This run uses the ASAP7 PDK with modified .lib files. The gates' delay, capacitance and power values were changed, so the results differ from those of the original ASAP7. The other PDK files (.lef, .gds, wire RC) are unchanged.

File: config.mk
export PLATFORM = asap7
export DESIGN_NAME = fetch_unit
export DESIGN_NICKNAME = d
export VERILOG_FILES = /design/src/rtl/fetch_pkg.sv /design/src/rtl/fetch_unit.sv
export SDC_FILE = /design/constraint.sdc
export NUM_CORES = 1
export LEC_CHECK = 0
export ABC_AREA = 1
export BUFFER_PORTS_ARGS = -buffer_cell BUFx2_ASAP7_75t_R
export CAP_MARGIN = 20
export CORE_MARGIN = 1
export CORE_UTILIZATION = 39
export CORNER = TC
export DETAILED_ROUTE_END_ITERATION = 8
export SLEW_MARGIN = 40
export SYNTH_ARGS = -nofsm -noshare
export SYNTH_HDL_FRONTEND = slang
export SYNTH_SLANG_ARGS = --single-unit
export TC_NLDM_LIB_FILES = /design/modified/asap7sc7p5t_AO_RVT_TT_nldm_211120.lib /design/modified/asap7sc7p5t_INVBUF_RVT_TT_nldm_220122.lib /design/modified/asap7sc7p5t_OA_RVT_TT_nldm_211120.lib /design/modified/asap7sc7p5t_SIMPLE_RVT_TT_nldm_211120.lib /design/modified/asap7sc7p5t_SEQ_RVT_TT_nldm_220123.lib
export TNS_END_PERCENT = 50
File: constraint.sdc
# times in ps, capacitances in fF
create_clock -name i_clk -period 365 [get_ports i_clk]
set_input_delay 73 -clock i_clk [delete_from_list [all_inputs] [get_ports i_clk]]
set_output_delay 73 -clock i_clk [all_outputs]
set_load 3 [all_outputs]
File: src/rtl/fetch_pkg.sv
// Shared definitions for the instruction fetch front end.
package fetch_pkg;

    typedef enum logic [2:0] {
        IDLE,
        REQ,
        WAIT,
        DROP,
        HOLD
    } t_fetch_state;

    localparam int unsigned PC_STEP = 4;

endpackage

File: src/rtl/fetch_unit.sv
// Instruction fetch front end: owns the PC, keeps at most one memory request
// outstanding, and presents the fetched instruction to the decode register.
// Redirects from execute take priority over stalls; a response made stale by a
// redirect is swallowed in DROP so it never reaches decode.
module fetch_unit
    import fetch_pkg::*;
#(
    parameter int                    DATA_WIDTH  = 64,
    parameter int                    INSTR_WIDTH = 32,
    parameter logic [DATA_WIDTH-1:0] RESET_PC    = '0
) (
    input  logic                   i_clk,
    input  logic                   i_arst,
    input  logic                   i_stall_fetch,
    input  logic                   i_redirect,
    input  logic [DATA_WIDTH-1:0]  i_redirect_target,
    output logic                   o_imem_req_valid,
    input  logic                   i_imem_req_ready,
    output logic [DATA_WIDTH-1:0]  o_imem_addr,
    input  logic                   i_imem_rsp_valid,
    input  logic [INSTR_WIDTH-1:0] i_imem_rsp_data,
    output logic [INSTR_WIDTH-1:0] o_instr,
    output logic [DATA_WIDTH-1:0]  o_pc,
    output logic [DATA_WIDTH-1:0]  o_pc_plus4,
    output logic                   o_fetch_valid,
    output logic                   o_stall_req
);

    t_fetch_state           state;
    logic [DATA_WIDTH-1:0]  pc;
    logic [INSTR_WIDTH-1:0] buffer;
    logic [DATA_WIDTH-1:0]  pc_next_seq;
    logic                   in_hold;
    logic                   in_req;

    assign pc_next_seq = pc + DATA_WIDTH'(PC_STEP);
    assign in_hold     = (state == HOLD);
    assign in_req      = (state == REQ);

    // Fetch sequencer: advances the PC, tracks the outstanding request and buffers the response.
    always_ff @(posedge i_clk or posedge i_arst) begin
        if (i_arst) begin
            state  <= IDLE;
            pc     <= RESET_PC;
            buffer <= '0;
        end else begin
            case (state)
                IDLE: begin
                    state <= REQ;
                end

                REQ: begin
                    if (i_redirect) begin
                        pc <= i_redirect_target;
                        if (i_imem_req_ready) begin
                            state <= DROP;
                        end
                    end else if (i_imem_req_ready) begin
                        state <= WAIT;
                    end
                end

                WAIT: begin
                    if (i_redirect) begin
                        pc <= i_redirect_target;
                        state <= i_imem_rsp_valid ? REQ : DROP;
                    end else if (i_imem_rsp_valid) begin
                        buffer <= i_imem_rsp_data;
                        state  <= HOLD;
                    end
                end

                DROP: begin
                    // A response seen here is always the stale one, even when a
                    // further redirect lands in the same cycle, so it clears the
                    // outstanding request and lets the newest PC be fetched.
                    if (i_redirect) begin
                        pc <= i_redirect_target;
                    end
                    if (i_imem_rsp_valid) begin
                        state <= REQ;
                    end
                end

                HOLD: begin
                    if (i_redirect) begin
                        pc    <= i_redirect_target;
                        state <= REQ;
                    end else if (!i_stall_fetch) begin
                        pc    <= pc_next_seq;
                        state <= REQ;
                    end
                end

                default: begin
                    state <= IDLE;
                end
            endcase
        end
    end

    // Outputs are decoded from state/pc/buffer only; outside HOLD they look like a flushed decode register.
    assign o_imem_req_valid = in_req;
    assign o_imem_addr      = in_req  ? pc          : '0;
    assign o_fetch_valid    = in_hold;
    assign o_stall_req      = ~in_hold;
    assign o_instr          = in_hold ? buffer      : '0;
    assign o_pc             = in_hold ? pc          : '0;
    assign o_pc_plus4       = in_hold ? pc_next_seq : '0;

endmodule
File: asap7_excerpts/config.mk
# Some lines of asap7/config.mk
# A value set with ?= is a default, which the design's own settings replace.
export DONT_USE_CELLS          = *x1p*_ASAP7* *xp*_ASAP7*
export DONT_USE_CELLS          += SDF* ICG*
export MIN_ROUTING_LAYER       ?= M2
export MIN_CLK_ROUTING_LAYER   ?= M4
export MAX_ROUTING_LAYER       ?= M7
File: asap7_excerpts/tech.lef
# Some lines of asap7/lef/asap7_tech_1x_201209.lef
LAYER M2
  TYPE ROUTING ;
  DIRECTION HORIZONTAL ;
  WIDTH 0.018 ;
  PITCH 0.045 0.036 ;
END M2
LAYER M3
  TYPE ROUTING ;
  DIRECTION VERTICAL ;
  PITCH 0.036 ;
  WIDTH 0.018 ;
END M3
LAYER M4
  TYPE ROUTING ;
  DIRECTION HORIZONTAL ;
  PITCH 0.048 ;
  WIDTH 0.024 ;
END M4
LAYER M5
  TYPE ROUTING ;
  DIRECTION VERTICAL ;
  PITCH 0.048 ;
  WIDTH 0.024 ;
END M5
LAYER M6
  TYPE ROUTING ;
  DIRECTION HORIZONTAL ;
  PITCH 0.064 ;
  WIDTH 0.032 ;
END M6
LAYER M7
  TYPE ROUTING ;
  DIRECTION VERTICAL ;
  PITCH 0.064 ;
  WIDTH 0.032 ;
  TYPE ROUTING ;
  DIRECTION VERTICAL ;
END M7
# Some lines of asap7/lef/asap7sc7p5t_28_R_1x_220121a.lef
SITE asap7sc7p5t
  CLASS CORE ;
  SIZE 0.054 BY 0.270 ;
END asap7sc7p5t
File: asap7_excerpts/setRC.tcl
# Some lines of asap7/setRC.tcl
# kohm/um and fF/um, for estimates until the routed wires are extracted.
set_layer_rc -layer M2 -resistance 4.62311E-02 -capacitance 1.84542E-01
set_layer_rc -layer M3 -resistance 3.63251E-02 -capacitance 1.53955E-01
set_layer_rc -layer M4 -resistance 2.03083E-02 -capacitance 1.89434E-01
set_layer_rc -layer M5 -resistance 1.93005E-02 -capacitance 1.71593E-01
set_layer_rc -layer M6 -resistance 1.18619E-02 -capacitance 1.76146E-01
set_layer_rc -layer M7 -resistance 1.25311E-02 -capacitance 1.47030E-01
set_wire_rc -signal -resistance 3.23151E-02 -capacitance 1.73323E-01
set_wire_rc -clock -resistance 5.13971E-02 -capacitance 1.44549E-01
File: asap7_excerpts/modified/cells.lib
/* modified .lib: these are not the original PDK's values */
/* Excerpt of the modified library that the flow read. It holds, for a selection of cell families,
   the type with the most total area after synthesis of run 1. It also covers part of the worst
   setup path after synthesis of run 1. Some of that path's arcs have their delay table, with only
   the index points near the path's slews and loads. Further tables are examples, with their first
   few index points only. All files have the units and conditions of the first. Everything else is
   left out. */
/* /design/modified/asap7sc7p5t_AO_RVT_TT_nldm_211120.lib (modified) */
library (asap7sc7p5t_AO_RVT_TT_nldm_211120) {
  delay_model : table_lookup;
  capacitive_load_unit (1,ff);
  leakage_power_unit : "1pW";
  time_unit : "1ps";
  voltage_unit : "1V";
  nom_voltage : 0.7;
  lu_table_template (delay_template_7x7_x1) {
    variable_1 : input_net_transition;
    variable_2 : total_output_net_capacitance;
  }
  cell (AO21x1_ASAP7_75t_R) {
    area : 0.08748;
    leakage_power () {
      value : 163.8;
    }
    pin (Y) {
      direction : output;
      function : "(A1 * A2) + (B)";
      max_capacitance : 46.08;
      timing () {
        related_pin : "A1";
        timing_sense : positive_unate;
        timing_type : combinational;
        cell_rise (delay_template_7x7_x1) {
          index_1 ("5, 10, 20");
          index_2 ("0.72, 1.44, 2.88");
          values ( \
            "8.91911, 10.6697, 13.8507", \
            "9.51175, 11.2615, 14.4396", \
            "10.6004, 12.352, 15.5365" \
          );
        }
      }
    }
    pin (A1) {
      direction : input;
      capacitance : 0.633868;
    }
    pin (A2) {
      direction : input;
      capacitance : 0.649823;
    }
    pin (B) {
      direction : input;
      capacitance : 0.65064;
    }
  }
}
/* /design/modified/asap7sc7p5t_INVBUF_RVT_TT_nldm_220122.lib (modified) */
library (asap7sc7p5t_INVBUF_RVT_TT_nldm_211120) {
  lu_table_template (delay_template_7x7_x1) {
    variable_1 : input_net_transition;
    variable_2 : total_output_net_capacitance;
  }
  cell (BUFx2_ASAP7_75t_R) {
    area : 0.0729;
    leakage_power () {
      value : 162.347;
    }
    pin (Y) {
      direction : output;
      function : "A";
      max_capacitance : 92.16;
      timing () {
        related_pin : "A";
        timing_sense : positive_unate;
        timing_type : combinational;
        cell_rise (delay_template_7x7_x1) {
          index_1 ("5, 10, 20");
          index_2 ("1.44, 2.88, 5.76");
          values ( \
            "9.5979, 11.477, 14.8632", \
            "10.6054, 12.445, 15.8933", \
            "12.4363, 14.2884, 17.6597" \
          );
        }
      }
    }
    pin (A) {
      direction : input;
      capacitance : 0.667849;
    }
  }
  cell (INVx1_ASAP7_75t_R) {
    area : 0.04374;
    leakage_power () {
      value : 41.4386;
    }
    pin (Y) {
      direction : output;
      function : "!A";
      max_capacitance : 46.08;
      timing () {
        related_pin : "A";
        timing_sense : negative_unate;
        timing_type : combinational;
        cell_rise (delay_template_7x7_x1) {
          index_1 ("5, 10");
          index_2 ("0.72, 1.44, 2.88");
          values ( \
            "4.62779, 6.59364, 10.4356", \
            "5.82857, 7.78265, 11.5996" \
          );
        }
      }
    }
    pin (A) {
      direction : input;
      capacitance : 0.576533;
    }
  }
}
/* /design/modified/asap7sc7p5t_OA_RVT_TT_nldm_211120.lib (modified) */
library (asap7sc7p5t_OA_RVT_TT_nldm_211120) {
  lu_table_template (delay_template_7x7_x1) {
    variable_1 : input_net_transition;
    variable_2 : total_output_net_capacitance;
  }
  cell (OAI21x1_ASAP7_75t_R) {
    area : 0.11664;
    leakage_power () {
      value : 222.735;
    }
    pin (Y) {
      direction : output;
      function : "(!A1 * !A2) + (!B)";
      max_capacitance : 46.08;
      timing () {
        related_pin : "A2";
        timing_sense : negative_unate;
        timing_type : combinational;
        cell_fall (delay_template_7x7_x1) {
          index_1 ("20, 40");
          index_2 ("1.44, 2.88, 5.76");
          values ( \
            "7.01901, 9.28325, 13.5482", \
            "8.80667, 11.4273, 16.0683" \
          );
        }
      }
    }
    pin (A1) {
      direction : input;
      capacitance : 1.0679;
    }
    pin (A2) {
      direction : input;
      capacitance : 0.914397;
    }
    pin (B) {
      direction : input;
      capacitance : 1.20066;
    }
  }
}
/* /design/modified/asap7sc7p5t_SIMPLE_RVT_TT_nldm_211120.lib (modified) */
library (asap7sc7p5t_SIMPLE_RVT_TT_nldm_211120) {
  lu_table_template (delay_template_7x7_x1) {
    variable_1 : input_net_transition;
    variable_2 : total_output_net_capacitance;
  }
  power_lut_template (power_template_7x7_x1) {
    variable_1 : input_transition_time;
    variable_2 : total_output_net_capacitance;
  }
  cell (AND2x2_ASAP7_75t_R) {
    area : 0.08748;
    leakage_power () {
      value : 235.164;
    }
    pin (Y) {
      direction : output;
      function : "(A * B)";
      max_capacitance : 92.16;
      timing () {
        related_pin : "A";
        timing_sense : positive_unate;
        timing_type : combinational;
        cell_rise (delay_template_7x7_x1) {
          index_1 ("5, 10");
          index_2 ("1.44, 2.88, 5.76");
          values ( \
            "15.6973, 18.5918, 23.6209", \
            "16.6758, 19.5616, 24.61" \
          );
        }
      }
    }
    pin (A) {
      direction : input;
      capacitance : 0.623491;
    }
    pin (B) {
      direction : input;
      capacitance : 0.678955;
    }
  }
  cell (NAND2x1_ASAP7_75t_R) {
    area : 0.08748;
    leakage_power () {
      value : 89.4108;
    }
    pin (Y) {
      direction : output;
      function : "(!A) + (!B)";
      max_capacitance : 46.08;
      internal_power () {
        related_pin : "B";
        rise_power (power_template_7x7_x1) {
          index_1 ("5, 10");
          index_2 ("0.72, 1.44");
          values ( \
            "0.141543, 0.147174", \
            "0.135975, 0.140386" \
          );
        }
      }
    }
    pin (A) {
      direction : input;
      capacitance : 1.16842;
    }
    pin (B) {
      direction : input;
      capacitance : 1.16859;
    }
  }
  cell (NAND2x2_ASAP7_75t_R) {
    area : 0.1458;
    pin (Y) {
      direction : output;
      function : "(!A) + (!B)";
      max_capacitance : 92.16;
      timing () {
        related_pin : "B";
        timing_sense : negative_unate;
        timing_type : combinational;
        cell_rise (delay_template_7x7_x1) {
          index_1 ("5, 10, 20, 40, 80");
          index_2 ("1.44, 2.88, 5.76");
          values ( \
            "5.73417, 7.79713, 11.7795", \
            "6.89765, 8.94162, 12.879", \
            "9.01204, 11.3359, 15.2769", \
            "12.0502, 15.1731, 20.155", \
            "16.3665, 20.7015, 27.4094" \
          );
        }
      }
    }
    pin (A) {
      direction : input;
      capacitance : 2.26802;
    }
    pin (B) {
      direction : input;
      capacitance : 2.40663;
    }
  }
  cell (NOR2x1_ASAP7_75t_R) {
    area : 0.08748;
    leakage_power () {
      value : 86.9866;
    }
    pin (Y) {
      direction : output;
      function : "(!A * !B)";
      max_capacitance : 46.08;
      internal_power () {
        related_pin : "B";
        rise_power (power_template_7x7_x1) {
          index_1 ("5, 10");
          index_2 ("0.72, 1.44");
          values ( \
            "0.164218, 0.167437", \
            "0.159012, 0.163964" \
          );
        }
      }
    }
    pin (A) {
      direction : input;
      capacitance : 0.881197;
    }
    pin (B) {
      direction : input;
      capacitance : 0.895118;
    }
  }
  cell (NOR2x2_ASAP7_75t_R) {
    area : 0.1458;
    pin (Y) {
      direction : output;
      function : "(!A * !B)";
      max_capacitance : 92.16;
      timing () {
        related_pin : "A";
        timing_sense : negative_unate;
        timing_type : combinational;
        cell_fall (delay_template_7x7_x1) {
          index_1 ("20, 40");
          index_2 ("5.76, 11.52, 23.04");
          values ( \
            "19.5642, 28.2591, 45.4424", \
            "25.7543, 34.7682, 52.3001" \
          );
        }
      }
      timing () {
        related_pin : "B";
        timing_sense : negative_unate;
        timing_type : combinational;
        cell_fall (delay_template_7x7_x1) {
          index_1 ("10, 20, 40, 80");
          index_2 ("2.88, 5.76, 11.52");
          values ( \
            "10.6992, 15.1804, 23.9028", \
            "13.7494, 18.4153, 27.0831", \
            "18.1622, 24.2354, 33.6789", \
            "24.0528, 32.4611, 44.9763" \
          );
        }
      }
    }
    pin (A) {
      direction : input;
      capacitance : 1.6991;
    }
    pin (B) {
      direction : input;
      capacitance : 1.80473;
    }
  }
  cell (OR4x1_ASAP7_75t_R) {
    area : 0.10206;
    leakage_power () {
      value : 127.911;
    }
    pin (Y) {
      direction : output;
      function : "(A) + (B) + (C) + (D)";
      max_capacitance : 46.08;
      timing () {
        related_pin : "A";
        timing_sense : positive_unate;
        timing_type : combinational;
        cell_rise (delay_template_7x7_x1) {
          index_1 ("5, 10");
          index_2 ("0.72, 1.44, 2.88");
          values ( \
            "8.90769, 10.9311, 14.7742", \
            "10.0263, 12.0401, 15.8869" \
          );
        }
      }
    }
    pin (A) {
      direction : input;
      capacitance : 0.804836;
    }
    pin (B) {
      direction : input;
      capacitance : 0.745004;
    }
    pin (C) {
      direction : input;
      capacitance : 0.739499;
    }
    pin (D) {
      direction : input;
      capacitance : 0.765763;
    }
  }
  cell (TIEHIx1_ASAP7_75t_R) {
    area : 0.04374;
    leakage_power () {
      value : 0.701466;
    }
    pin (H) {
      direction : output;
      function : "1";
    }
  }
  cell (XOR2x2_ASAP7_75t_R) {
    area : 0.16038;
    leakage_power () {
      value : 351.764;
    }
    pin (Y) {
      direction : output;
      function : "(A * !B) + (!A * B)";
      max_capacitance : 92.16;
      timing () {
        related_pin : "A";
        timing_sense : positive_unate;
        timing_type : combinational;
        when : "!B";
        cell_rise (delay_template_7x7_x1) {
          index_1 ("5, 10");
          index_2 ("1.44, 2.88");
          values ( \
            "11.4227, 13.3599", \
            "12.0209, 13.9568" \
          );
        }
      }
    }
    pin (A) {
      direction : input;
      capacitance : 1.19709;
    }
    pin (B) {
      direction : input;
      capacitance : 1.26364;
    }
  }
}
/* /design/modified/asap7sc7p5t_SEQ_RVT_TT_nldm_220123.lib (modified) */
library (asap7sc7p5t_SEQ_RVT_TT_nldm_220123) {
  lu_table_template (delay_template_7x7) {
    variable_1 : input_net_transition;
    variable_2 : total_output_net_capacitance;
  }
  power_lut_template (passive_power_template_7x1) {
    variable_1 : input_transition_time;
  }
  cell (DFFASRHQNx1_ASAP7_75t_R) {
    area : 0.37908;
    leakage_power () {
      value : 236.615;
    }
    pin (QN) {
      direction : output;
      function : "IQN";
      max_capacitance : 46.08;
      timing () {
        related_pin : "CLK";
        timing_sense : non_unate;
        timing_type : rising_edge;
        cell_rise (delay_template_7x7) {
          index_1 ("5, 10, 20");
          index_2 ("2.88, 5.76");
          values ( \
            "53.3013, 64.8691", \
            "54.7189, 66.2875", \
            "57.477, 69.0415" \
          );
        }
      }
    }
    pin (CLK) {
      direction : input;
      capacitance : 0.481415;
      internal_power () {
        when : "(!D * !RESETN * !SETN * !QN)";
        rise_power (passive_power_template_7x1) {
          index_1 ("5, 10");
          values ( \
            "0.202931, 0.200722" \
          );
        }
      }
    }
    pin (D) {
      direction : input;
      capacitance : 0.584146;
    }
    pin (RESETN) {
      direction : input;
      capacitance : 0.769382;
    }
    pin (SETN) {
      direction : input;
      capacitance : 1.12263;
    }
    ff (IQN,IQNN) {
      clear : "!SETN";
      clocked_on : "CLK";
      next_state : "!D";
      preset : "!RESETN";
    }
  }
}
# results with the modified .lib
* After elaboration in Yosys (flattened, before gate mapping)
Index checks and enable logic that the tools add are counted.
** Word-level totals
- Bits in read-only memories :: 0
- Memories kept :: 0
- Bits in writable memories :: 0
- Input port bits :: 102
- Output and inout port bits :: 227
- Latch bits :: 0
- Logic and storage cells :: 39
- Register bits after elaboration :: 99
** Operators by class
- Div/mod/pow operators :: 0
- Add/sub/neg operators :: 1
- Bitwise operators :: 2
- Reductions and logical operators :: 6
- Order comparisons :: 0
- Mux-type cells :: 18
- $mul :: 0
- Equality and inequality tests :: 9
- Shift-type cells :: 0
** Operator list (number)
- 64-bit 2-to-1 mux :: 6
- 64-bit case mux with 2 select lines :: 1
- 64-bit by 3-bit adder with 64-bit output, second input constant :: 1
- 32-bit 2-to-1 mux :: 1
- 3-bit 2-to-1 mux :: 8
- 3-bit case mux with 5 select lines :: 1
- 3-bit by 2-bit equality test with 1-bit output, second input constant :: 2
- 3-bit inequality test, second input constant :: 2
- 3-bit AND reduction :: 2
- 2-bit inequality test, second input constant :: 2
- 4-bit AND reduction :: 1
- 3-bit by 1-bit equality test with 1-bit output, second input constant :: 1
- 3-bit equality test, second input constant :: 1
- 3-bit logical NOT :: 1
- 3-bit OR reduction :: 1
- 2-bit 2-to-1 mux :: 1
- 2-bit by 1-bit inequality test with 1-bit output, second input constant :: 1
- 1-bit NOT :: 2
- 2-bit nonzero test :: 1

* Depth between registers and ports, before layout
Gate-level depths: netlist of run 1.
- Word-level depth :: 4
- Depth in mapped cells :: 11
- Depth with buffers taken out :: 10

* Worst setup path before layout of run 1
OpenSTA, ideal clock, no wires.
- Path type :: reg-to-output
- Start :: register pc[3]
- End :: output o_pc_plus4[40]
- Path slack :: 75.7 ps
- Arrival time :: 216.3 ps
- Buffers on the path :: 0
- Cell stages (with the launch flop) :: 10
- Cell sequence :: DFFASRHQNx1 NOR2x2 NAND2x2 NOR2x2 NAND2x2 NOR2x2 NAND2x2 OAI21x1 NAND2x2 NOR2x2
** On the way
- Longest elaborated chain between the ends :: 2
** Ends and longest elaborated chain
- start: declaration :: RTL line fetch_unit.sv:30 : logic [DATA_WIDTH-1:0] pc;
- start signal: assignment :: RTL line fetch_unit.sv:54 : pc <= i_redirect_target;
- start signal: assignment :: RTL line fetch_unit.sv:65 : pc <= i_redirect_target;
- start signal: assignment :: RTL line fetch_unit.sv:78 : pc <= i_redirect_target;
- 64-bit by 3-bit adder with 64-bit output :: RTL line fetch_unit.sv:36 : assign pc_next_seq = pc + DATA_WIDTH'(PC_STEP);
- 64-bit 2-to-1 mux :: RTL line fetch_unit.sv:109 : assign o_pc_plus4 = in_hold ? pc_next_seq : '0;
- end: declaration :: RTL line fetch_unit.sv:24 : output logic [DATA_WIDTH-1:0] o_pc_plus4,
No other way between the ends.

* Worst setup path in the final report of run 1
- Start :: register pc[17]
- End :: output o_pc_plus4[41]
Same word-level chain as after synthesis.

* The excerpt's cells in the synthesized netlist of run 1
** Instances and area
- DFFASRHQNx1 :: number 99, total area 37.529 sq um
- NOR2x1 :: number 277, total area 24.232 sq um
- NAND2x1 :: number 149, total area 13.035 sq um
- OAI21x1 :: number 99, total area 11.547 sq um
- AND2x2 :: number 68, total area 5.949 sq um
- AO21x1 :: number 67, total area 5.861 sq um
- INVx1 :: number 102, total area 4.461 sq um
- BUFx2 :: number 56, total area 4.082 sq um
- XOR2x2 :: number 21, total area 3.368 sq um
- OR4x1 :: number 26, total area 2.654 sq um
- NOR2x2 :: number 18, total area 2.624 sq um
- NAND2x2 :: number 13, total area 1.895 sq um
- TIEHIx1 :: number 1, total area 0.044 sq um
- types not in the excerpt (20) :: number 152, total area 16.854 sq um
- total :: number 1148, total area 134.136 sq um

* Slew, load and delay along the worst setup path after synthesis of run 1
OpenSTA, ideal clock, no wires.
** Start of the path
- Path type :: reg-to-output
- Clock arrival at the launching flip-flop :: 0.0 ps
** Arc by arc
- DFFASRHQNx1 :: timing arc CLK->QN, edges rise->rise, input slew 0.0 ps, fanout 5, output load 5.61 fF, cell delay 62.9 ps, arrival at the output 62.9 ps
- NOR2x2 :: timing arc B->Y, edges rise->fall, input slew 50.9 ps, fanout 3, output load 4.55 fF, cell delay 23.6 ps, arrival at the output 86.5 ps
- NAND2x2 :: timing arc A->Y, edges fall->rise, input slew 26.0 ps, fanout 3, output load 4.00 fF, cell delay 15.5 ps, arrival at the output 102.0 ps
- NOR2x2 :: timing arc B->Y, edges rise->fall, input slew 18.4 ps, fanout 2, output load 3.38 fF, cell delay 14.0 ps, arrival at the output 116.0 ps
- NAND2x2 :: timing arc A->Y, edges fall->rise, input slew 21.5 ps, fanout 9, output load 8.40 fF, cell delay 20.3 ps, arrival at the output 136.4 ps
- NOR2x2 :: timing arc A->Y, edges rise->fall, input slew 30.0 ps, fanout 9, output load 11.03 fF, cell delay 30.8 ps, arrival at the output 167.1 ps
- NAND2x2 :: timing arc B->Y, edges fall->rise, input slew 41.4 ps, fanout 4, output load 4.68 fF, cell delay 18.5 ps, arrival at the output 185.6 ps
- OAI21x1 :: timing arc A2->Y, edges rise->fall, input slew 21.1 ps, fanout 2, output load 3.50 fF, cell delay 10.3 ps, arrival at the output 196.0 ps
- NAND2x2 :: timing arc B->Y, edges fall->rise, input slew 17.8 ps, fanout 1, output load 1.80 fF, cell delay 9.1 ps, arrival at the output 205.1 ps
- NOR2x2 :: timing arc B->Y, edges rise->fall, input slew 11.1 ps, fanout 1, output load 3.00 fF, cell delay 11.2 ps, arrival at the output 216.3 ps
** At the end point
- Arrival time :: 216.3 ps
- Data required time :: 292.0 ps
- Path slack :: 75.7 ps

# results with the modified .lib
==> results.py, run 1 <==
metrics = {
    "outcome": {
        "status": "finished, final reports clean",
    },
    "route": {
        "wl_m3_mm": 1.944,
        "antenna_left": 0,
        "first_pass_iters": 4,
        "wl_m2_mm": 1.554,
        "drt_first_iter_violations": 157,
        "wl_per_cell_um": 2.464,
        "avgViaCountPerCell": 6.918,
        "vias": 11802,
        "wl_mm": 4.204,
        "route.m4.wl_um": 494,
        "drc": 0,
    },
    "synthesis": {
        "syn_avg_cell_area_sq_um": 0.1168,
        "ys_seq_area_share_pct": 27.98,
        "yosys.area_share.adder_pct": 0,
        "synth_top_area_cell": "DFFASRHQNx1",
        "synth_xor_xnor_area_share_pct": 2.511,
        "synthesis.area_sq_um": 134.1,
        "netlist_instances": 1148,
        "yosys_warnings": 1,
        "synth_ff_type": "DFFASRHQNx1",
        "yosys.area_share.simple_pct": 41.84,
        "yosysTopAreaCellShare_pct": 27.98,
        "synth.distinct_cells": 33,
        "ys_seq_elements": 99,
        "async_flop_share_pct": 100.0,
        "synth_comb_area_leader": "simple AND/OR/NAND/NOR gates",
        "synth_compound_area_share_pct": 20.32,
        "synthTopCellsByArea": "DFFASRHQNx1 (28%), NOR2x1 (18%), NAND2x1 (9.7%), OAI21x1 (8.6%), AND2x2 (4.4%)",
    },
    "sta": {
        "slew_headroom_pct": 49.86,
        "period_minus_slack_ps": 353.5,
        "clock.fmax_mhz": 2829,
        "hold_viol": 0,
        "worstMarginPinSlew_ps": 160.4,
        "fin_skew_ps": 3.114,
        "fin_setup_tns_ps": 0,
        "finalCritPeriodShare_pct": 96.84,
        "setup_viol_count_final": 0,
        "setup_ws_ps": 11.54,
        "rsz0062_at_grt": "no",
        "slew_viol_final": 0,
    },
    "power_and_ir_drop": {
        "vdd_ir_drop_max_mv": 3.335,
        "p_leak_nw": 153.2,
        "power.density_nw_per_um2": 11950,
    },
    "min_path": {
        "hold_class": "in -> reg",
    },
    "critical_path": {
        "crit_required_ps": 292,
        "worstPathCellList": "NOR2x1, NAND2x2, NOR2x1, NAND2x1, NOR2x2, INVx1, OAI21x1, NAND2x1, NOR2x1, BUFx2",
        "path_delay_family": "simple AND/OR/NAND/NOR gates",
        "crit_buf_inv": 2,
        "critical-path-max-stage-delay_ps": 62,
        "path_class": "reg -> out",
        "critPathMostFrequentCell": "NOR2x1",
        "critPathCaptureType": "output pin",
        "crit_arrival_ps": 280,
        "worstSetupStartpointType": "register",
        "slowest_stage": "DFFASRHQNx1",
        "crit_path_max_fanout": 5,
    },
    "grt": {
        "track_usage_pct": 11.82,
        "grt.overflow.total": 0,
        "grt_pass1_wl_mm": 6.233,
        "grt_pass1_vias": 10766,
        "grt_max_degree": 80,
    },
    "final_layout": {
        "multi_input_comb_area_sq_um": 86.79,
        "n_fill_cell": 2096,
        "layout-drive-gt1-share_pct": 35.86,
        "final-seq-area_sq_um": 37.53,
        "area.growth.synth_to_final_pct": 25.13,
        "nets": 1667,
        "diodes": 0,
    },
    "clocking": {
        "cts_tree": "built",
        "clock_sinks": 99,
        "cts_hold_buf": 0,
        "clk_pin_slew_ps": 20,
        "insertion_delay_ps": 39,
        "clockBufferDepth": 2,
        "htree_num_levels": 3,
        "cts-root-buf": "BUFx4",
        "cts_inserted_buffers": 9,
    },
    "die": {
        "core_area_sq_um": 339.1,
        "die_w_um": 20.55,
        "num_rows": 68,
        "io_pins": 329,
        "die_area_sq_um": 422.1,
        "die_y_um": 20.55,
        "start_util_pct": 39.56,
    },
    "place": {
        "place_ws_ps": 42.36,
        "gp_congestion": 0.6429,
        "dp_hpwl_mm": 3.335,
        "port_buffers": 328,
    },
    "flow_run": {
        "drv_cap": 0,
    },
}
-- layout by cell type, fill, tap and decap left out, drive strengths merged, types with 2 or more instances in the layout --
| master | synthesis | final |
|---|---|---|
| NAND2 | 162 | 162 |
| AO22 | 12 | 12 |
| OAI21 | 99 | 99 |
| AO31 | 2 | 2 |
| OAI22 | 6 | 6 |
| NOR2 | 295 | 295 |
| OA21 | 25 | 25 |
| AO21 | 67 | 67 |
| OR2 | 16 | 16 |
| INV | 105 | 107 |
| TIEHI | 1 | 99 |
| AND3 | 17 | 17 |
| OR3 | 11 | 11 |
| CKINVDC | 0 | 2 |
| NAND3 | 8 | 8 |
| OR4 | 26 | 26 |
| AND2 | 69 | 69 |
| XOR2 | 21 | 21 |
| AOI21 | 34 | 34 |
| DFFASRHQN | 99 | 99 |
| BUF | 67 | 387 |
| NOR3 | 2 | 2 |
-- registers in the layout, indices dropped and copies added, names as in the netlist --
| name | cells |
|---|---|
| state | 3 |
| buffer | 32 |
| pc | 64 |
-- metal layers --
layer | track usage (%) | part of all wire [%]
M7 | 0 | 0
M6 | 0 | 0
M5 | 4.175 | 5.0
M4 | 4.899 | 12
M3 | 22.79 | 46
M2 | 26.16 | 37
-- synthesized netlist by cell type, types with 2 or more instances --
master	number
BUFx2	56
NAND3x1	8
INVx2	3
OR3x1	11
AND2x2	68
AO22x1	12
NAND2x2	13
OR2x2	16
NOR2x1	277
OR4x1	26
AOI21x1	34
NOR3x1	2
NOR2x2	18
NAND2x1	149
BUFx6f	2
DFFASRHQNx1	99
OAI21x1	99
OAI22x1	6
AO31x2	2
OA21x2	25
AND3x1	15
AND3x2	2
BUFx3	8
AO21x1	67
INVx1	102
XOR2x2	21
-- metrics by stage --
stage | instance area (sq um) | total power [mW] | hold WS (ps) | instances | util, %
floorplan | 138.4 | 1.573 | 49.37 | 1246 | -
global placement | 165.1 | 1.828 | 49.70 | 1684 | 48.68
detailed placement | 165.1 | 1.833 | 49.53 | 1684 | 48.68
CTS | 167.4 | 2.001 | 37.01 | 1702 | 49.38
global route | 167.8 | 2.088 | 34.88 | 1706 | 49.50
finish | 167.8 | 2.005 | 37.92 | 1706 | 49.50
-- cell type report --
cell class	count	area share (%)
Clock buffer	12	0.8079
Clock inverter	4	0.4604
Inverter	105	2.780
Multi-Input combinational cell	876	51.71
Sequential cell	99	22.36
Tap cell	136	2.363
Tie cell	99	2.580
Timing Repair Buffer	375	16.94
-- final timing paths --
check | startpoint | end | slack (ps) | depth (start not counted)
max | pc[17]$_DFFE_PP0P_ | o_pc_plus4[41] | 12 | 10
min | i_imem_rsp_data[24] | buffer[24]$_DFFE_PP0P_ | 38 | 2
max reg2reg | state[1]$_DFFE_PP0P_ | pc[4]$_DFFE_PP0P_ | 84 | 8
min reg2reg | pc[20]$_DFFE_PP0P_ | pc[20]$_DFFE_PP0P_ | 50 | 2
max in group asynchronous | i_arst | buffer[19]$_DFFE_PP0P_ | 246 | 3
min in group asynchronous | i_arst | pc[39]$_DFFE_PP0P_ | 52 | 2
-- power breakdown --
| part | internal, mW | total (mW) | switching, mW |
|---|---|---|---|
| logic | 0.365 | 1.24 | 0.874 |
| registers | 0.414 | 0.600 | 0.186 |
| clock network | 0.0401 | 0.166 | 0.126 |
| total | 0.819 | 2.01 | 1.19 |
-- logic make-up (layout without fill, tap and decap cells) --
kind of cell           after synthesis  count (layout)
AND/OR/NAND/NOR                    607             607
AO/OA/AOI/OAI                      248             248
buffers and inverters              172             496
flip-flops                          99              99
XOR/XNOR                            21              21
other                                1              99
-- what timing repair did --
action,CTS,global route
pin swaps,1,0
setup buffers,2,4
gates resized for setup,0,1
setup endpoints to repair,3,13
(Power assumes the default switching activity.)
==> run 2, diff against run 1 <==
- clock period: 365 -> 345 ps (I/O delays scaled with it)
# results with the modified .lib
==> run 2 against run 1 <==
Compared with the run above:
- hold slack worse by 3.6 ps
- design area up 2.1%
- clock skew is 1.1 ps higher
- via count is 0.84% higher
- clock power up 8%
- non-clock buffer count grew 34
- first-iteration DRC count increased by 20%
- combinational power rose by 13%
- largest power group unchanged
- highest routed layer is now M7
==> results.py, run 2 (same netlist as run 1, synthesis figures left out) <==
metrics = {
    "outcome": {
        "status": "finished, final reports clean",
    },
    "power_and_ir_drop": {
        "p_leak_nw": 159.6,
        "power.density_nw_per_um2": 12650,
        "vdd_ir_drop_max_mv": 3.830,
        "power.total_mw": 2.168,
    },
    "clocking": {
        "clock_sinks": 99,
        "cts_tree": "built",
        "cts-root-buf": "BUFx4",
        "htree_num_levels": 3,
        "clk_pin_slew_ps": 19,
        "insertion_delay_ps": 40,
        "clockBufferDepth": 2,
        "cts_inserted_buffers": 9,
    },
    "final_layout": {
        "top_register": "pc",
        "n_fill_cell": 2035,
        "diodes": 0,
        "area.growth.synth_to_final_pct": 27.78,
        "layout-drive-gt1-share_pct": 37.57,
        "largest_register_ffs": 64,
        "final_cell_mix": "BUFx2 (328), NOR2x1 (272), NAND2x1 (150)",
        "post-route-util_pct": 50.55,
        "largestRegisters": "pc (64), buffer (32), state (3)",
        "mostFrequentLayoutCell": "BUFx2",
        "nets": 1702,
    },
    "grt": {
        "track_usage_pct": 11.88,
        "use_m3_pct": 23.49,
        "m4_usage_pct": 4.726,
        "grt-busiest-layer": "M2",
        "grt_pass1_vias": 10839,
        "grtUsagem2_pct": 26.17,
        "grt.overflow.total": 0,
        "grt_max_degree": 100,
        "grt_pass1_wl_mm": 6.261,
    },
    "die": {
        "num_rows": 68,
        "core_area_sq_um": 339.1,
        "start_util_pct": 39.56,
        "die_y_um": 20.55,
        "die_area_sq_um": 422.1,
        "io_pins": 329,
        "die_w_um": 20.55,
    },
    "place": {
        "dp_hpwl_mm": 3.327,
        "port_buffers": 328,
        "gp_congestion": 0.6310,
    },
    "min_path": {
        "hold_class": "in -> reg",
    },
    "route": {
        "wl_mm": 4.258,
        "avgViaCountPerCell": 6.836,
        "antenna_left": 0,
        "first_pass_iters": 4,
        "vias": 11901,
        "drt_first_iter_violations": 189,
        "wl_per_cell_um": 2.446,
        "drc": 0,
    },
    "sta": {
        "fin_setup_tns_ps": 0,
        "slew_viol_final": 0,
        "period_minus_slack_ps": 341.9,
        "rsz0062_at_grt": "yes",
        "hold_viol": 0,
        "fin_skew_ps": 4.181,
        "worstMarginPinSlew_ps": 169.0,
        "finalCritPeriodShare_pct": 99.11,
        "clock.fmax_mhz": 2925,
        "slew_headroom_pct": 47.19,
        "setup_viol_count_final": 0,
    },
    "critical_path": {
        "r2r_slack_ps": 52,
        "crit_path_max_fanout": 5,
        "worstPathCellList": "NOR2x1, NAND2x1, NOR2x2, NAND2x1, NOR2x2, NAND2x2, XOR2x2, AND2x4, BUFx2",
        "crit_required_ps": 276,
        "critPathCaptureType": "output pin",
        "worstSetupStartpointType": "register",
        "slowest_stage": "DFFASRHQNx1",
        "path_class": "reg -> out",
        "critical-path-max-stage-delay_ps": 66,
        "crit_arrival_ps": 273,
    },
    "flow_run": {
        "drv_cap": 0,
    },
}
-- run 2: final cells by class --
cell class                      instances  area (sq um)  share of cell area (%)
Multi-Input combinational cell        877         87.12                   50.83
Sequential cell                        99         37.53                   21.90
Timing Repair Buffer                  409         31.58                   18.42
Inverter                              105         4.695                   2.739
Tie cell                               99         4.330                   2.526
Tap cell                              136         3.966                   2.314
Clock buffer                           12         1.385                  0.8081
Clock inverter                          4        0.8019                  0.4678
-- run 2: per-layer routing --
layer	routed length, um	part of all wire [%]	vias up
M1	-	-	4444
M2	1601	38	6435
M3	2006	47	814
M4	459	11	204
M5	181	4.3	2
M6	0	0	2
M7	9	0.21	-
-- run 2: worst paths after layout --
kind                                      startpoint                endpoint  cells after the start
worst min register to register    pc[19]$_DFFE_PP0P_      pc[19]$_DFFE_PP0P_                      2
min in group asynchronous                     i_arst      pc[40]$_DFFE_PP0P_                      3
worst min-delay path             i_imem_rsp_data[13]  buffer[13]$_DFFE_PP0P_                      2
worst max-delay path              pc[16]$_DFFE_PP0P_          o_pc_plus4[43]                      9
max in group asynchronous                     i_arst      pc[59]$_DFFE_PP0P_                      3
worst max register to register  state[1]$_DFFE_PP0P_      pc[33]$_DFFE_PP0P_                      8
-- run 2: worst max-delay path: cells and delay by family, from the launching register on --
family                    cells  cell delay (ps)
buffers and inverters         1               13
xor gates and xnor gates      1               17
DFF                           1               66
and+or+nand+nor               7              134
-- run 2: what timing repair did --
| action | CTS | global route |
|---|---|---|
| setup buffers | 8 | 25 |
| hold buffers | 0 | 0 |
| endpoints found under the setup margin | 26 | 26 |
| pin swaps | 2 | 4 |
| gates cloned | 0 | 1 |
| gates resized for setup | 1 | 6 |
-- run 2: stage by stage --
stage          hold WS, ps  cell area, sq um  setup slack (ps)  cells
2_1_floorplan        49.37             138.4             59.69   1246
3_3_place_gp         48.93             165.9             32.11   1691
3_5_place_dp         48.83             165.9             27.15   1691
4_1_cts              32.98             168.9            0.5640   1715
5_1_grt              30.39             171.4            -2.951   1741
6_report             34.30             171.4             3.074   1741
-- run 2: where the power goes --
part | leakage (nW) | total, mW | switching, mW | internal (mW)
Clock | 2.41 | 0.179 | 0.135 | 0.0441
Combinational | 143 | 1.40 | 0.981 | 0.416
Sequential | 14.1 | 0.592 | 0.154 | 0.437
==> run 3, diff against run 2 <==
- ABC_AREA: 1 -> unset
- PLACE_DENSITY: unset -> 0.66
# results with the modified .lib
==> run 3 against run 2 <==
Compared with the run above:
- clock power hardly changed
- maximum frequency down 4.1%
- sequential share of layout area increased by 2.1 points
- largest power group unchanged
- critical endpoint is now o_pc_plus4[58]
- area after synthesis down 12%
- largest cell class unchanged
- synthesized cell count down 16%
- global-route usage decreased by 1.3 points
- non-clock buffer count rose by 36
- routed wire length down 20%
- via count down 9.7%
- flip-flop and latch count stayed put
- the run now ends with setup timing unresolved
- critical path type unchanged
- register-to-register slack improved by 18 ps
==> results.py, run 3 <==
metrics = {
    "outcome": {
        "status": "finished with violations",
        "violations": "setup timing",
    },
    "sta": {
        "hold_viol": 0,
        "clock.fmax_mhz": 2805,
        "fin_skew_ps": 3.364,
        "period_minus_slack_ps": 356.5,
        "whs_ps": 36.23,
        "finalCritPeriodShare_pct": 103.3,
        "worstMarginPinSlew_ps": 170.5,
        "slew_headroom_pct": 46.72,
        "rsz0062_at_grt": "yes",
        "setup_viol_count_final": 32,
        "setup_ws_ps": -11.53,
        "fin_setup_tns_ps": -193.1,
        "slew_viol_final": 0,
    },
    "critical_path": {
        "path_class": "reg -> out",
        "slowest_stage": "DFFASRHQNx1",
        "endpoint": "o_pc_plus4[58]",
        "r2r_slack_ps": 70,
        "crit_start": "pc[6]$_DFFE_PP0P_",
        "crit_arrival_ps": 288,
        "worstSetupStartpointType": "register",
        "timing.rr.end": "pc[4]$_DFFE_PP0P_",
        "rr_startpoint": "state[1]$_DFFE_PP0P_",
        "critPathMostFrequentCell": "OR3x2",
        "worstPathCellList": "OR5x2, OR5x1, OR3x2, BUFx6f, OR3x2, OAI21x1, AND3x1, BUFx3",
        "crit_required_ps": 276,
        "crit_path_max_fanout": 7,
        "reg2reg_depth": 8,
        "critical-path-max-stage-delay_ps": 52,
        "critPathCaptureType": "output pin",
    },
    "route": {
        "wl_per_cell_um": 2.217,
        "antenna_left": 0,
        "wl_mm": 3.396,
        "vias": 10742,
        "first_pass_iters": 4,
        "drc": 0,
        "drt_first_iter_violations": 194,
        "avgViaCountPerCell": 7.012,
    },
    "synthesis": {
        "netlist_instances": 960,
        "ys_seq_elements": 99,
        "synth_comb_area_leader": "simple AND/OR/NAND/NOR gates",
        "syn_avg_cell_area_sq_um": 0.1232,
        "synth_ff_type": "DFFASRHQNx1",
        "synth_xor_xnor_area_share_pct": 0.4070,
        "yosys.area_share.simple_pct": 37.02,
        "synthTopCellsByArea": "DFFASRHQNx1 (32%), NOR2x1 (12%), NAND2x1 (7.0%), BUFx2 (6.8%), AOI22x1 (5.1%)",
        "synthTopCellsByCount": "NOR2x1 (161), BUFx2 (111), DFFASRHQNx1 (99), NAND2x1 (95), OR2x2 (60)",
        "synth.distinct_cells": 37,
        "ys_seq_area_share_pct": 31.74,
        "async_flop_share_pct": 100.0,
        "yosys.area_share.adder_pct": 0,
        "synth_compound_area_share_pct": 22.81,
        "synthesis.area_sq_um": 118.2,
        "synth.most_common_cell": "NOR2x1",
        "yosys_warnings": 1,
        "yosysTopAreaCellShare_pct": 31.74,
        "synth_top_area_cell": "DFFASRHQNx1",
    },
    "place": {
        "dp_cells": 1480,
        "placed_area_sq_um": 149.0,
        "port_buffers": 328,
        "gp_congestion": 0.5734,
        "dp_hpwl_mm": 2.525,
        "place_ws_ps": 11.90,
    },
    "final_layout": {
        "mostFrequentLayoutCell": "BUFx2",
        "postLayoutCellArea_sq_um": 156.3,
        "final_cell_mix": "BUFx2 (304), NOR2x1 (160), BUFx3 (123)",
        "layout-drive-gt1-share_pct": 45.80,
        "post-route-util_pct": 52.18,
        "largestRegisters": "pc (64), buffer (32), state (3)",
        "top_register": "pc",
        "stdcell_count": 1532,
        "area.growth.synth_to_final_pct": 32.20,
        "largest_register_ffs": 64,
        "nets": 1502,
        "diodes": 0,
    },
    "power_and_ir_drop": {
        "power.total_mw": 1.951,
        "power.density_nw_per_um2": 12480,
        "p_leak_nw": 170.0,
        "vdd_ir_drop_max_mv": 2.766,
    },
    "min_path": {
        "hold_class": "in -> reg",
    },
    "clocking": {
        "cts-root-buf": "BUFx4",
        "clockBufferDepth": 2,
        "htree_num_levels": 3,
        "clk_pin_slew_ps": 20,
        "cts_tree": "built",
        "cts_hold_buf": 0,
        "cts_inserted_buffers": 9,
        "clock_sinks": 99,
        "insertion_delay_ps": 38,
    },
    "grt": {
        "grt.overflow.total": 0,
        "grt_pass1_vias": 9604,
        "grt-busiest-layer": "M2",
        "m4_usage_pct": 4.139,
        "track_usage_pct": 10.58,
        "use_m3_pct": 19.82,
        "grtUsagem2_pct": 24.45,
        "grt_max_degree": 112,
        "grt_pass1_wl_mm": 5.173,
    },
    "die": {
        "num_rows": 64,
        "start_util_pct": 39.47,
        "io_pins": 329,
        "core_area_sq_um": 299.5,
        "die_w_um": 19.41,
        "die_y_um": 19.41,
        "die_area_sq_um": 376.8,
    },
    "flow_run": {
        "drv_cap": 0,
    },
}
[run 3: cell count changes after synthesis, sizes merged, moves of 25 or more]
cell,before,now
NOR2,295,161
INV,105,22
NAND2,162,95
OAI21,99,34
AND2,69,19
BUF,67,114
OR2,16,60
OR3,11,53
AOI22,0,41
AND3,17,57
AOI21,34,9
OA21,25,50
[run 3: report_power, final]
| part | switching [mW] | internal, mW | leakage [nW] | total, mW |
|---|---|---|---|---|
| Clock | 0.126 | 0.0504 | 2.83 | 0.176 |
| Combinational | 0.811 | 0.396 | 152 | 1.21 |
| Sequential | 0.136 | 0.431 | 15.3 | 0.567 |
| Total | 1.07 | 0.878 | 170 | 1.95 |
[run 3: routing by layer]
metal	vias up	wire (um)
M5	0	166
M7	-	0
M3	770	1555
M1	4049	-
M4	189	396
M6	0	0
M2	5734	1277
[run 3: logic make-up (layout without fill, tap and decap cells)]
logic type / after synthesis / count (layout)
AND/OR/NAND/NOR: 489 / 489
AO/OA/AOI/OAI: 232 / 232
buffers and inverters: 136 / 482
flip-flops: 99 / 99
XOR/XNOR: 3 / 3
other: 1 / 99
[run 3: how the worst min path moves through the flow]
stage	from	endpoint	slack (ps)	cells after the start
floorplan	pc[45]$_DFFE_PP0P_	pc[45]$_DFFE_PP0P_	51	2
global placement	pc[61]$_DFFE_PP0P_	pc[61]$_DFFE_PP0P_	50	2
detailed placement	pc[61]$_DFFE_PP0P_	pc[61]$_DFFE_PP0P_	50	2
CTS	i_redirect_target[10]	pc[10]$_DFFE_PP0P_	35	3
global route	i_imem_rsp_data[4]	buffer[4]$_DFFE_PP0P_	32	2
finish	i_imem_rsp_data[4]	buffer[4]$_DFFE_PP0P_	36	2
[run 3: area by class of cell]
cell class                 count  area (sq um)
clock inverter                 4        0.3499
multi-input combinational    724         71.94
sequential                    99         37.53
inverter                      22        0.9914
clock buffer                  11         1.560
tap                          128         3.732
timing repair buffer         445         35.87
tie                           99         4.330
fill                        1711         143.2
[run 3: critical path, delay by kind of cell (launching register included)]
kind,cells,cell delay [ps]
and+or+nand+nor,5,159
DFF,1,52
buffers and inverters,2,24
AOI/OAI and AO/OA,1,10
[run 3: what timing repair did]
item                                    4_1_cts  5_1_grt
gates resized for setup                      45       16
cloned                                        1        0
setup buffers                                21       14
endpoints found under the setup margin       39       40
pin swaps                                    38       17
